**src/rtl/cpu_types.sv**
```systemverilog
// rtl/cpu_types.sv - shared CPU-side types for the data RAM controller
package cpu_types;

  typedef enum logic [2:0] {
    IDLE,
    ISSUE,
    CAPTURE,
    WAIT,
    RESP
  } ram_ctrl_state_t;

  localparam int RAM_CTRL_MAX_WAIT = 15;

endpackage

```
**src/rtl/ram_write_buffer.sv**
```systemverilog
// rtl/ram_write_buffer.sv - one-entry posted-write buffer (address, data, byte enables, full flag)
module ram_write_buffer #(
  parameter int ADDRESS_WIDTH = 12
) (
  input  logic                     clk,
  input  logic                     rst_n,
  input  logic                     load,
  input  logic                     clear,
  input  logic [ADDRESS_WIDTH-1:0] load_addr,
  input  logic [31:0]              load_data,
  input  logic [3:0]               load_be,
  output logic                     full,
  output logic [ADDRESS_WIDTH-1:0] addr,
  output logic [31:0]              data,
  output logic [3:0]               be
);

  // Capture a posted write; the controller clears the entry once its drain finishes.
  always_ff @(posedge clk or negedge rst_n) begin
    if (!rst_n) begin
      full <= 1'b0;
      addr <= '0;
      data <= '0;
      be   <= '0;
    end else if (load) begin
      full <= 1'b1;
      addr <= load_addr;
      data <= load_data;
      be   <= load_be;
    end else if (clear) begin
      full <= 1'b0;
    end
  end

endmodule

```
**src/rtl/data_ram_controller.sv**
```systemverilog
// rtl/data_ram_controller.sv - CPU data port to SRAM controller; optional write buffer via DATA_RAM_CONTROLLER_WRITE_BUFFER_EN
module data_ram_controller
  import cpu_types::*;
#(
  parameter int ADDRESS_WIDTH = 12,
  parameter int WAIT_STATES   = 1
) (
  input  logic                     clk,
  input  logic                     rst_n,
  input  logic                     req,
  input  logic                     we,
  input  logic [31:0]              address,
  input  logic [31:0]              write_data,
  input  logic [3:0]               byte_enable,
  output logic                     ready,
  output logic [31:0]              read_data,
  output logic                     fault,
  output logic                     sram_en,
  output logic                     sram_we,
  output logic [ADDRESS_WIDTH-1:0] sram_addr,
  output logic [31:0]              sram_wdata,
  output logic [3:0]               sram_be,
  input  logic [31:0]              sram_rdata
);

  // Out-of-range wait settings saturate at the counter's capacity.
  localparam logic [3:0] WAIT_LOAD = (WAIT_STATES > RAM_CTRL_MAX_WAIT) ?
                                     4'(RAM_CTRL_MAX_WAIT) : 4'(WAIT_STATES);

  ram_ctrl_state_t          state;
  logic [3:0]               wait_cnt;
  logic                     lat_we;
  logic                     ready_q;
  logic                     fault_q;
  logic                     in_range;
  logic [ADDRESS_WIDTH-1:0] word_addr;
  logic                     buf_full;
  logic                     buf_accept;
  logic [ADDRESS_WIDTH-1:0] buf_addr;
  logic [31:0]              buf_data;
  logic [3:0]               buf_be;
  logic                     unused_addr_lsbs;

  assign in_range         = (address[31:ADDRESS_WIDTH+2] == '0);
  assign word_addr        = address[ADDRESS_WIDTH+1:2];
  assign unused_addr_lsbs = ^address[1:0];

`ifdef DATA_RAM_CONTROLLER_WRITE_BUFFER_EN
  logic drain_done;

  // A write is posted only from IDLE with an empty buffer; it completes in the same cycle.
  assign buf_accept = rst_n && (state == IDLE) && req && we && in_range && !buf_full;
  assign drain_done = buf_full &&
                      (((state == CAPTURE) && (WAIT_LOAD == 4'd0)) ||
                       ((state == WAIT) && (wait_cnt <= 4'd1)));

  ram_write_buffer #(
    .ADDRESS_WIDTH(ADDRESS_WIDTH)
  ) u_write_buffer (
    .clk       (clk),
    .rst_n     (rst_n),
    .load      (buf_accept),
    .clear     (drain_done),
    .load_addr (word_addr),
    .load_data (write_data),
    .load_be   (byte_enable),
    .full      (buf_full),
    .addr      (buf_addr),
    .data      (buf_data),
    .be        (buf_be)
  );

  assign ready = ready_q | buf_accept;
  assign fault = fault_q & ~buf_accept;
`else
  assign buf_full   = 1'b0;
  assign buf_accept = 1'b0;
  assign buf_addr   = '0;
  assign buf_data   = '0;
  assign buf_be     = '0;
  assign ready      = ready_q;
  assign fault      = fault_q;
`endif

  // Access sequencer: SRAM strobes and the response are registered on state entry.
  always_ff @(posedge clk or negedge rst_n) begin
    if (!rst_n) begin
      state      <= IDLE;
      wait_cnt   <= '0;
      lat_we     <= 1'b0;
      ready_q    <= 1'b0;
      fault_q    <= 1'b0;
      read_data  <= '0;
      sram_en    <= 1'b0;
      sram_we    <= 1'b0;
      sram_addr  <= '0;
      sram_wdata <= '0;
      sram_be    <= '0;
    end else begin
      ready_q    <= 1'b0;
      sram_en    <= 1'b0;
      sram_we    <= 1'b0;
      sram_addr  <= '0;
      sram_wdata <= '0;
      sram_be    <= '0;
      case (state)
        IDLE: begin
          if (buf_full) begin
            // Drain the posted write; any waiting request stays stalled here.
            state      <= ISSUE;
            lat_we     <= 1'b1;
            sram_en    <= 1'b1;
            sram_we    <= 1'b1;
            sram_addr  <= buf_addr;
            sram_wdata <= buf_data;
            sram_be    <= buf_be;
          end else if (req && !in_range) begin
            state     <= RESP;
            ready_q   <= 1'b1;
            fault_q   <= 1'b1;
            read_data <= '0;
          end else if (req && !buf_accept) begin
            // The SRAM-side registers double as the request latch for ISSUE.
            state      <= ISSUE;
            lat_we     <= we;
            sram_en    <= 1'b1;
            sram_we    <= we;
            sram_addr  <= word_addr;
            sram_wdata <= write_data;
            sram_be    <= byte_enable;
          end
        end
        ISSUE: begin
          state <= CAPTURE;
        end
        CAPTURE: begin
          if (!lat_we) begin
            read_data <= sram_rdata;
          end
          wait_cnt <= WAIT_LOAD;
          if (WAIT_LOAD != 4'd0) begin
            state <= WAIT;
          end else if (buf_full) begin
            state <= IDLE;
          end else begin
            state   <= RESP;
            ready_q <= 1'b1;
            fault_q <= 1'b0;
          end
        end
        WAIT: begin
          wait_cnt <= wait_cnt - 4'd1;
          if (wait_cnt <= 4'd1) begin
            if (buf_full) begin
              state <= IDLE;
            end else begin
              state   <= RESP;
              ready_q <= 1'b1;
              fault_q <= 1'b0;
            end
          end
        end
        RESP: begin
          state <= IDLE;
        end
        default: begin
          state <= IDLE;
        end
      endcase
    end
  end

endmodule

```
**config.mk**
```make
export PLATFORM = ihp-sg13g2
export DESIGN_NAME = data_ram_controller
export DESIGN_NICKNAME = d
export VERILOG_FILES = /design/src/rtl/cpu_types.sv /design/src/rtl/ram_write_buffer.sv /design/src/rtl/data_ram_controller.sv
export SDC_FILE = /design/constraint.sdc
export NUM_CORES = 1
export LEC_CHECK = 0
export BUFFER_PORTS_ARGS = -buffer_cell sg13g2_buf_4
export CELL_PAD_IN_SITES_DETAIL_PLACEMENT = 0
export CELL_PAD_IN_SITES_GLOBAL_PLACEMENT = 1
export CORE_UTILIZATION = 34
export CTS_CLUSTER_SIZE = 6
export DETAILED_ROUTE_END_ITERATION = 7
export PLACE_DENSITY = 0.78
export SLEW_MARGIN = 20
export SYNTH_ARGS = -nofsm -noshare
export SYNTH_HDL_FRONTEND = slang
export SYNTH_SLANG_ARGS = --single-unit
```
**constraint.sdc**
```tcl
create_clock -name clk -period 1 [get_ports clk]
set_clock_uncertainty 0.1 [all_clocks]
set_input_delay 0.2 -clock clk [delete_from_list [all_inputs] [get_ports clk]]
set_output_delay 0.2 -clock clk [all_outputs]
set_load 0.05 [all_outputs]
```
# After elaboration in Yosys (flattened, before gate mapping)
# Index checks and enable logic that the tools add are counted.
[word_totals] inputBits=104 rom_bits=0 latch_bits=0 mem_count=0 ramBits=0 out_inout_bits=84 elab_cells=61 ff_bits=92
[classes] n_shift=0 reduce_logical=11 eq_ne=7 bitwise_logic=1 order_cmp=1 n_addsub=1 n_mux=29 n_mul=0 div=0
[op_table] operator="2-to-1 mux 32 bit" count=5
[op_table] operator="case mux 32 bit (2 select lines)" count=1
[op_table] operator="2-to-1 mux 12 bit" count=3
[op_table] operator="zero test 18 bit" count=1
[op_table] operator="2-to-1 mux 4 bit" count=3
[op_table] operator="case mux 3 bit (4 select lines)" count=1
[op_table] operator="2-to-1 mux 1 bit" count=10
[op_table] operator="2-to-1 mux 3 bit" count=3
[op_table] operator="AND reduction 3 bit" count=3
[op_table] operator="case mux 4 bit (2 select lines)" count=1
[op_table] operator="== test 3 x 2 -> 1 bit, second input constant" count=2
[op_table] operator="!= test 2 bit, second input constant" count=3
[op_table] operator="nonzero test 2 bit" count=3
[op_table] operator="<= comparator 4 x 1 -> 1 bit, second input constant" count=1
[op_table] operator="case mux 1 bit (2 select lines)" count=2
[op_table] operator="subtractor 4 x 1 -> 4 bit, second input constant" count=1
[op_table] operator="== test 3 x 1 -> 1 bit, second input constant" count=1
[op_table] operator="zero test 3 bit" count=1
[op_table] operator="!= test 3 bit, second input constant" count=1
[op_table] operator="AND reduction 2 bit" count=1
[op_table] operator="logical AND 1 bit" count=1
[op_table] operator="zero test 1 bit" count=1
[op_table] operator="NOT 1 bit" count=1

# Depth between registers and ports, before layout
# Gate-level depths: netlist of the first run.
[depth] depth_word=5 ltp_mapped=7 mapped_depth_nobuf=4

# Least setup slack after synthesis of the first run
# No wires, ideal clock.
[synth_path] path_kind="input to register" startpoint="input address[14]" endpoint="register lat_we" slack_ns=-0.104 setup_ns=0.123 t_arrival_ns=0.881 cell_stages=5 path_cell_list="nor4_2 > nand3_1 > nor3_2 > buf_8 > mux2_2"
[synth_between] elab_chain_len=5
[synth_rtl] item="start: declaration" line_no="data_ram_controller.sv:12" rtl="input logic [31:0] address,"
[synth_rtl] item="zero test 18 bit" line_no="data_ram_controller.sv:44" rtl="assign in_range = (address[31:ADDRESS_WIDTH+2] == '0);"
[synth_rtl] item="zero test 1 bit" line_no="data_ram_controller.sv:117" rtl="end else if (req && !in_range) begin"
[synth_rtl] item="logical AND 1 bit" line_no="data_ram_controller.sv:117"
[synth_rtl] item="NOT 1 bit (no line)"
[synth_rtl] item="AND reduction 3 bit (no line)"
[synth_rtl] item="end signal: assignment" line_no="data_ram_controller.sv:125" rtl="lat_we <= we;"
[synth_rtl] item="end: declaration" line_no="data_ram_controller.sv:32" rtl="logic lat_we;"
# No other way between the ends.
# A chain may end at the register's enable or synchronous reset.

# Final worst setup path of the first run
[layout_path] startpoint="register state[1]" endpoint="register lat_we"
[layout_between] elab_chain_len=2
[layout_rtl] item="start: declaration" line_no="data_ram_controller.sv:30" rtl="ram_ctrl_state_t state;"
[layout_rtl] item="start signal: assignment" line_no="data_ram_controller.sv:88" rtl="state <= IDLE;"
[layout_rtl] item="start signal: assignment" line_no="data_ram_controller.sv:110" rtl="state <= ISSUE;"
[layout_rtl] item="start signal: assignment" line_no="data_ram_controller.sv:118" rtl="state <= RESP;"
[layout_rtl] item="zero test 3 bit" line_no="data_ram_controller.sv:106" rtl="case (state)"
[layout_rtl] item="AND reduction 3 bit (no line)"
# No other way between the ends.

==> summary.txt, run 1 <==
Pwr
  • Total chip power: 9010 uW
  • Power per Cell Area: 736 nW/um^2
  • Net switching power: 1260 uW
  • Max IR drop VDD: 17,200 uV
  • Switching Fraction: 14.0%
  • Pleak: 0.635 uW
  • P_int: 7750 uW
  • Sequential share of power: 55.3%
  • Combinational share of power: 5.9%
  • Clk pwr share: 38.8%

Timing
  • Slew Viols, Final: 0
  • Final count of negative-setup-slack endpoints: 65
  • Final period utilization: 109%
  • Final hold vios: 0
  • Final setup margin: -89.6 ps
  • Worst-margin pin slew: 212 ps
  • Relative slew slack: 91.5%
  • Max-fanout violation count: 1
  • Unrepaired setup endpoints after global routing: yes
  • Tmin final: 1090 ps
  • Fmax: 918 MHz

Final layout
  • Most frequent cells in the layout: 190 x buf_4, 89 x dfrbpq_1, 50 x and2_1, 49 x dlygate4sd3_1, 38 x buf_8
  • Area of the multi-input gates: 1900 sq um
  • P&R area growth vs syn: 78.2%
  • Share of layout cells above drive strength 1: 44.5%
  • Final net count: 733
  • N_diodes: 0
  • Most common cell after layout, fill and taps aside: buf_4
  • Fin util: 61.8%
  • Fillers: 878
  • Register Area: 4510 sq um

GRT
  • Remaining global-route overflow: 0
  • Total global-route track usage: 8.06%
  • Initial antenna violation count: 0
  • First-pass GRT wire length: 28,100 microns
  • Pin count of the biggest net entering global routing: 17
  • Vias in the first global route: 3,860

Detailed routing
  • Total wire length: 18,300 microns
  • Detailed Route Iter0 Violations: 164
  • DR pass1 iterations: 4
  • DRC viols: 0
  • Via Count: 3,385
  • Routed vias/inst: 5.36
  • Post-route ant nets: 0
  • Wirelength per Cell: 28.9 microns

Synth
  • Yosys warns: 1
  • Cell taking the most area after synthesis: dfrbpq_1
  • Cells after Synth: 311
  • Seq/Total Area, Yosys: 65.6%
  • Synthesized cell area: 6870 sq um
  • #FFs+latches synth: 92
  • Mapped Avg Cell Area: 22.1 sq um
  • Top cells by area, synth: dfrbpq_1 66%, and2_1 6.7%, a22oi_1 5.2%
  • Share of the synthesized area in the top cell type: 65.6%
  • Synth Net Count: 415
  • Main flop type after synthesis: dfrbpq_1
  • Synth unique cells: 26

CTS
  • Clk buf depth: 2
  • Root buf cell: buf_8
  • TritonCTS buffer count: 17
  • H-tree level count: 4
  • Latest clock arrival within the worst-skew pair: 290 ps
  • Clock Sinks: 92
  • CTS tree: built
  • CTS clk-pin slew, worst paths: 30 ps

Die
  • Die ar.: 31,400 sq um
  • Die width: 177 microns
  • Total core area: 19,800 sq um
  • Tap Count: 0
  • Initial Utilization: 34.7%
  • Rows: 37
  • Io pins: 188
  • Die outline height: 177 microns

Placement
  • Port Buffers: 185
  • GP Congestion: 0.616
  • HPWL Detailed: 14,100 microns

Flow run
  • Max cap viols: 0

Worst setup path
  • Crit path launch type: flip-flop
  • Data arrival, critical path: 1160 ps
  • CP max FO: 7
  • CP Capture Type: flip-flop
  • Worst endpoint required time: 1070 ps
  • Setup Crit Path Kind: reg2reg

Worst hold path
  • Hold Crit Class: in2reg

Run status
  • Violations in the final reports: fanout limit, setup timing
  • Status: finished, violations left
-- path summary, 6_finish.rpt --
kind,startpoint,endpoint,slack (ps),cells past startpoint
setup / recovery,state[1],lat_we,-90,5
hold / removal,sram_rdata[21],read_data[21],20,3
setup reg to reg,state[1],lat_we,-90,5
hold reg to reg,read_data[24],read_data[24],210,2
max in group asynchronous,rst_n,wait_cnt[3],450,3
min in group asynchronous,rst_n,sram_wdata[28],140,2
-- Yosys cell counts, drive strengths merged, types with 2 or more instances --
master  number
a21o         4
a21oi        3
a22oi       33
and2        51
buf         26
dfrbpq      92
inv          3
nand2       38
nand3        2
nand4       32
nor2         4
nor2b        2
nor3         3
nor4         7
o21ai        5
or2          2
-- logic make-up after synthesis --
| group | synth area share (%) |
|---|---|
| mux | 0.291 |
| compound gates | 7.01 |
| flops | 65.6 |
| buf+inv | 7.40 |
| simple gates | 19.7 |
-- metal layers --
layer   wire length (microns)  track usage [%]  vias to the layer above
Metal1                      -                -                     1812
Metal2                   9120             18.4                     1549
Metal3                   9020             14.1                       24
Metal4                    118           0.0578                        0
Metal5                      0                0                        -
-- registers in the layout, indices dropped and copies added, names as in the netlist --
name / cells
sram_addr: 12
sram_we: 1
read_data: 32
sram_be: 4
wait_cnt: 4
sram_wdata: 32
lat_we: 1
state: 3
sram_en: 1
ready: 1
fault: 1
-- critical path, cell delays in order, from the launching register on --
cell	delay (ps)
dfrbpq_2	190
nor2_2	90
nand2_2	90
nor3_2	180
buf_8	150
mux2_2	180
-- through the flow --
step	hold WS [ps]	area [sq um]	instances	setup TNS (ps)	worst slack [ps]
6_report	24.4	12200	631	-3630	-89.6
5_1_grt	4.50	12200	631	-8400	-143
4_1_cts	5.12	12100	629	-3330	-81.4
3_5_place_dp	196	10100	548	-21730	-293
3_3_place_gp	196	10100	548	-18670	-246
2_1_floorplan	170	7040	311	-2270	-70.0
-- layout make-up --
cell class	count	share of cell area (%)
flip-flops and latches	92	36.9
inverters	3	0.148
clock inverters	4	0.178
repair buffers	325	41.1
clock buffers	17	6.12
multi-input cells	190	15.5
-- power by group through the flow --
stage	Clock (uW)	Sequential (uW)	Combinational [uW]
after global placement	0	5030	370
after detailed placement	0	5030	377
after CTS	3570	4980	518
after floorplan	0	5040	35.0
final	3490	4990	531
after global routing	3690	4980	560
-- what timing repair did --
action,in CTS,in global routing
gates resized for setup,34,15
pin swaps,45,20
hold endpoints to repair,49,0
setup buffers,11,3
setup endpoints to repair,85,92
hold buffers,49,0
Power figures use the tool's default switching activity.
==> run 2: changes to the inputs <==
--- a/config.mk
+++ b/config.mk
@@ -7,8 +7,8 @@
 export LEC_CHECK = 0
 export BUFFER_PORTS_ARGS = -buffer_cell sg13g2_buf_4
 export CELL_PAD_IN_SITES_DETAIL_PLACEMENT = 0
-export CELL_PAD_IN_SITES_GLOBAL_PLACEMENT = 1
-export CORE_UTILIZATION = 34
+export CELL_PAD_IN_SITES_GLOBAL_PLACEMENT = 2
+export CORE_UTILIZATION = 28
 export CTS_CLUSTER_SIZE = 6
 export DETAILED_ROUTE_END_ITERATION = 7
 export PLACE_DENSITY = 0.78
==> run 2 against run 1 <==
Against the previous run: the flow still finishes with violations (fanout limit, setup timing); combinational power shrank 2%; fmax is 2.2% higher; design area decreased by 3.3%; critical endpoint is now read_data[15]; clock power barely moved; clock-buffer cell count unchanged; first-iteration DRC count is 29% lower; routed wire length up 1.6%; sequential share of layout area grew 1.3 points; power decreased by 0.22%; die area increased by 17%; worst setup slack improved by 23 ps; highest routed layer unchanged; sequential power hardly changed; largest power group unchanged.
==> summary.txt, run 2 (synthesis results as in run 1) <==
Run status
  • Status: finished, violations left
  • Violations in the final reports: fanout limit, setup timing

GRT
  • Total global-route track usage: 6.84%
  • Initial antenna violation count: 0
  • First-pass GRT wire length: 27,900 microns
  • Pin count of the biggest net entering global routing: 17
  • Remaining global-route overflow: 0
  • Vias in the first global route: 3,801

Final layout
  • Regs by FF count: read_data: 32 flops, sram_wdata: 32 flops, sram_addr: 12 flops
  • Final net count: 736
  • Most common cell after layout, fill and taps aside: buf_4
  • Share of layout cells above drive strength 1: 43.8%
  • Fillers: 1,330
  • Fin util: 48.9%
  • N_diodes: 0
  • Fin cells: 634
  • Fin area: 11,800 sq um
  • Most frequent cells in the layout: 198 x buf_4, 89 x dfrbpq_1, 51 x and2_1, 49 x dlygate4sd3_1, 37 x buf_1
  • P&R area growth vs syn: 72.2%

Worst setup path
  • Critical path's slowest cell: dfrbpq_2
  • CP cell instances: nor2_2, buf_1, a22oi_1, buf_4, buf_2, a22oi_1, nand2_1
  • Reg2reg end: read_data[15]
  • R2r setup slk: -70 ps
  • R2R cell count: 7
  • RR Startpoint: state[0]
  • Crit. Startpoint: state[0]
  • Data arrival, critical path: 1140 ps
  • Worst endpoint required time: 1070 ps
  • Slowest stage delay, CP: 200 ps
  • Most frequent CP cell: a22oi_1
  • Crit path launch type: flip-flop
  • Crit path capture: read_data[15]
  • Setup Crit Path Kind: reg2reg
  • CP max FO: 5
  • CP Capture Type: flip-flop

Pwr
  • Switching Fraction: 13.9%
  • Sequential share of power: 55.4%
  • Max IR drop VDD: 15,400 uV
  • Pleak: 0.899 uW
  • P_int: 7740 uW
  • Net switching power: 1250 uW
  • Clk pwr share: 38.8%
  • Power per Cell Area: 760 nW/um^2
  • Combinational share of power: 5.8%

Placement
  • Cell Area, Placed: 10,000 sq um
  • GP Congestion: 0.618
  • Port Buffers: 185
  • Number of placed cells counting well taps: 554
  • Pre-CTS setup slack: -268 ps
  • HPWL Detailed: 14,600 microns

Detailed routing
  • Detailed Route Iter0 Violations: 116
  • DR pass1 iterations: 4
  • Post-route ant nets: 0
  • Metal2 wire length: 9410 microns
  • Via Count: 3,353
  • Metal4 wire length: 90 microns
  • DRC viols: 0
  • Wirelength per Cell: 29.3 microns
  • Routed vias/inst: 5.29
  • Total wire length: 18,600 microns
  • Metal3 Routed Length: 9060 microns

Die
  • Die outline height: 192 microns
  • Die width: 192 microns
  • Io pins: 188
  • Tap Count: 0
  • Die ar.: 36,700 sq um
  • Total core area: 24,200 sq um
  • Initial Utilization: 28.4%
  • Rows: 41

Timing
  • Final hold vios: 0
  • Final count of negative-setup-slack endpoints: 81
  • Slew Viols, Final: 0
  • Final setup margin: -66.2 ps
  • Tmin final: 1070 ps
  • Worst-margin pin slew: 226 ps
  • Final setup TNS: -2630 ps
  • Fmax: 938 MHz
  • Max-fanout violation count: 1
  • Final period utilization: 107%
  • Unrepaired setup endpoints after global routing: yes
  • Relative slew slack: 91.0%

CTS
  • CTS clk-pin slew, worst paths: 30 ps
  • H-tree level count: 4
  • Clk buf depth: 2
  • Root buf cell: buf_8
  • Clock Sinks: 92
  • CTS tree: built
  • TritonCTS buffer count: 17
  • Latest clock arrival within the worst-skew pair: 290 ps

Flow run
  • Max cap viols: 0

Worst hold path
  • Hold Crit Class: in2reg
==> run 2: cell count changes in the layout (fill, tap and decap cells not counted), moves of 5 or more <==
cell,previous run,this run
buf_4,190,198
buf_2,11,25
buf_1,32,37
buf_16,22,16
buf_8,38,20
==> run 2: final cells by class <==
cell class	instances	area, sq um	area share [%]
Clock buffer	17	749	6.33
Timing Repair Buffer	328	4620	39.0
Clock inverter	4	21.8	0.184
Multi-Input combinational cell	190	1900	16.1
Inverter	3	29.0	0.245
Sequential cell	92	4510	38.1
==> run 2: metal layers <==
metal / share of wire, % / track usage, % / vias up
Metal3: 49 / 11.9 / 24
Metal4: 0.48 / 0.0243 / 0
Metal5: 0 / 0 / -
Metal1: - / - / 1815
Metal2: 51 / 15.7 / 1514
==> run 2: what timing repair did <==
item | in CTS | in global routing
gates resized for setup | 14 | 17
pin swaps | 45 | 14
setup buffers | 4 | 7
endpoints found under the hold margin | 49 | 0
hold buffers | 49 | 0
setup endpoints to repair | 83 | 87
==> run 2: power by group through the flow <==
stage,clock network (uW),logic (uW),registers (uW)
finish,3490,518,4990
global route,3720,548,4980
CTS,3580,506,4980
detailed placement,0,375,5030
global placement,0,367,5030
floorplan,0,35.0,5040
==> run 2: worst min-delay path by stage <==
stage,from,to,slack [ps],depth (start not counted)
3_5_place_dp,read_data[30],read_data[30],210,2
3_3_place_gp,read_data[9],read_data[9],200,2
6_report,sram_rdata[11],read_data[11],10,3
4_1_cts,sram_rdata[24],read_data[24],4,3
5_1_grt,sram_rdata[11],read_data[11],0.2,3
2_1_floorplan,state[1],state[1],170,1
==> run 2: per-stage QoR <==
stage	total power (uW)	hold slack, ps
4_1_cts	9070	4.36
5_1_grt	9250	0.223
6_report	8990	14.8
2_1_floorplan	5070	170
3_5_place_dp	5400	206
3_3_place_gp	5400	196
==> run 2: critical path, delay by kind of cell (launching register included) <==
family	cells	cell delay, ps
AOI/OAI and AO/OA	2	210
and+or+nand+nor	2	80
buffers and inverters	3	350
DFF	1	200
==> run 3: changes to the inputs <==
==> constraint.sdc (replaced) <==
create_clock -name clk -period 0.95 [get_ports clk]
set_clock_uncertainty 0.1 [all_clocks]
set_input_delay 0.19 -clock clk [delete_from_list [all_inputs] [get_ports clk]]
set_output_delay 0.19 -clock clk [all_outputs]
set_load 0.05 [all_outputs]
==> run 3 against run 2 <==
Against the previous run: the flow still finishes with violations (fanout limit, setup timing); largest power group unchanged; register-to-register slack lost 60 ps; sequential power grew 5.2%; largest cell class unchanged; combinational power grew 23%; first-iteration DRC count grew 16%; clock-buffer cell count grew 11; non-clock buffer count grew 15; clock power grew 11%; flip-flop and latch count is the same.
==> summary.txt, run 3 (synthesis results as in run 1) <==
Final layout
  • N_diodes: 0
  • Regs by FF count: read_data: 32 flops, sram_wdata: 32 flops, sram_addr: 12 flops
  • Fin util: 53.3%
  • Most common cell after layout, fill and taps aside: buf_4
  • Most frequent cells in the layout: 159 x buf_4, 77 x dlygate4sd3_1, 64 x buf_8, 62 x dfrbpq_1, 50 x and2_1
  • P&R area growth vs syn: 87.6%
  • Share of layout cells above drive strength 1: 46.4%
  • Fillers: 1,226
  • Fin area: 12,900 sq um
  • Final net count: 751

Flow run
  • Max cap viols: 0

Detailed routing
  • Via Count: 3,499
  • Metal4 wire length: 139 microns
  • Metal2 wire length: 9880 microns
  • DR pass1 iterations: 4
  • DRC viols: 0
  • Routed vias/inst: 5.30
  • Wirelength per Cell: 29.2 microns
  • Post-route ant nets: 0
  • Detailed Route Iter0 Violations: 135
  • Total wire length: 19,300 microns
  • Metal3 Routed Length: 9270 microns

Die
  • Initial Utilization: 28.4%
  • Die outline height: 192 microns
  • Die width: 192 microns
  • Die ar.: 36,700 sq um
  • Tap Count: 0
  • Rows: 41
  • Total core area: 24,200 sq um
  • Io pins: 188

Timing
  • Final setup margin: -128 ps
  • Worst-margin pin slew: 205 ps
  • Relative slew slack: 91.8%
  • Max-fanout violation count: 1
  • Tmin final: 1080 ps
  • Final hold vios: 0
  • Fmax: 927 MHz
  • Hold Slack: 18.2 ps
  • Unrepaired setup endpoints after global routing: yes
  • Slew Viols, Final: 0
  • Final period utilization: 114%
  • Final count of negative-setup-slack endpoints: 90

GRT
  • Pin count of the biggest net entering global routing: 17
  • Remaining global-route overflow: 0
  • Total global-route track usage: 7.08%
  • Vias in the first global route: 3,906
  • First-pass GRT wire length: 28,800 microns
  • Initial antenna violation count: 0

CTS
  • H-tree level count: 4
  • Latest clock arrival within the worst-skew pair: 300 ps
  • CTS tree: built
  • Root buf cell: buf_8
  • CTS clk-pin slew, worst paths: 30 ps
  • Clk buf depth: 2
  • Clock Sinks: 92
  • TritonCTS buffer count: 17

Run status
  • Violations in the final reports: fanout limit, setup timing
  • Status: finished, violations left

Placement
  • GP Congestion: 0.613
  • Cell Area, Placed: 10,000 sq um
  • Port Buffers: 185
  • HPWL Detailed: 14,400 microns

Worst setup path
  • Setup Crit Path Kind: reg2reg
  • CP max FO: 6
  • Crit path launch type: flip-flop
  • Worst endpoint required time: 1020 ps
  • R2R cell count: 7
  • Data arrival, critical path: 1150 ps
  • CP Capture Type: flip-flop

Pwr
  • Max IR drop VDD: 10,300 uV
  • Pleak: 0.877 uW
  • Total chip power: 9750 uW
  • Power per Cell Area: 757 nW/um^2

Worst hold path
  • Hold Crit Class: in2async
run 3: cell count changes in the layout (fill, tap and decap cells not counted), sizes merged:
cell	delta
buf	-2
dlygate4sd3	+28
run 3: stage by stage:
step           cells  setup slack [ps]  TNS, ps
6_report         660              -128    -7410
5_1_grt          660              -215   -13780
4_1_cts          658              -144    -5620
3_5_place_dp     542              -343   -23650
3_3_place_gp     542              -318   -22200
2_1_floorplan    311              -110    -5700
run 3: metal layers:
layer	share of wire, %	vias to the layer above	GRT usage (%)
Metal1	-	1866	-
Metal2	51	1600	16.4
Metal3	48	33	12.3
Metal4	0.72	0	0
Metal5	0	-	0
run 3: layout make-up:
cell class | instances | area [sq um] | share of cell area, %
Clock buffer | 28 | 829 | 6.44
Clock inverter | 4 | 21.8 | 0.169
Inverter | 3 | 16.3 | 0.127
Multi-Input combinational cell | 190 | 1900 | 14.8
Sequential cell | 92 | 4560 | 35.4
Timing Repair Buffer | 343 | 5550 | 43.1
run 3: repair_timing:
item | in CTS | in global routing
hold endpoints to repair | 77 | 1
endpoints found under the setup margin | 110 | 122
pin swaps | 64 | 9
hold buffers | 76 | 1
resized for setup | 45 | 57
setup buffers | 9 | 2
run 3: critical path, cell delays in order (launching register included):
cell and delay [ps]:
dfrbpq_2 190, nor2_2 80, buf_2 90, a22oi_1 120
buf_2 130, buf_8 80, a22oi_1 80, nand2_1 80
run 3: path summary, 6_finish.rpt:
path | start | to | slack, ps
worst max-delay path | state[1] | read_data[30] | -130
worst min-delay path | rst_n | sram_addr[2] | 20
worst max register to register | state[1] | read_data[30] | -130
worst min register to register | fault | fault | 210
max in group asynchronous | rst_n | sram_wdata[16] | 430
min in group clk | sram_rdata[26] | read_data[26] | 20
run 3: power breakdown:
| group | internal [uW] | switching [uW] |
|---|---|---|
| Clock | 2660 | 1200 |
| Combinational | 452 | 185 |
| Sequential | 5250 | 3.35 |
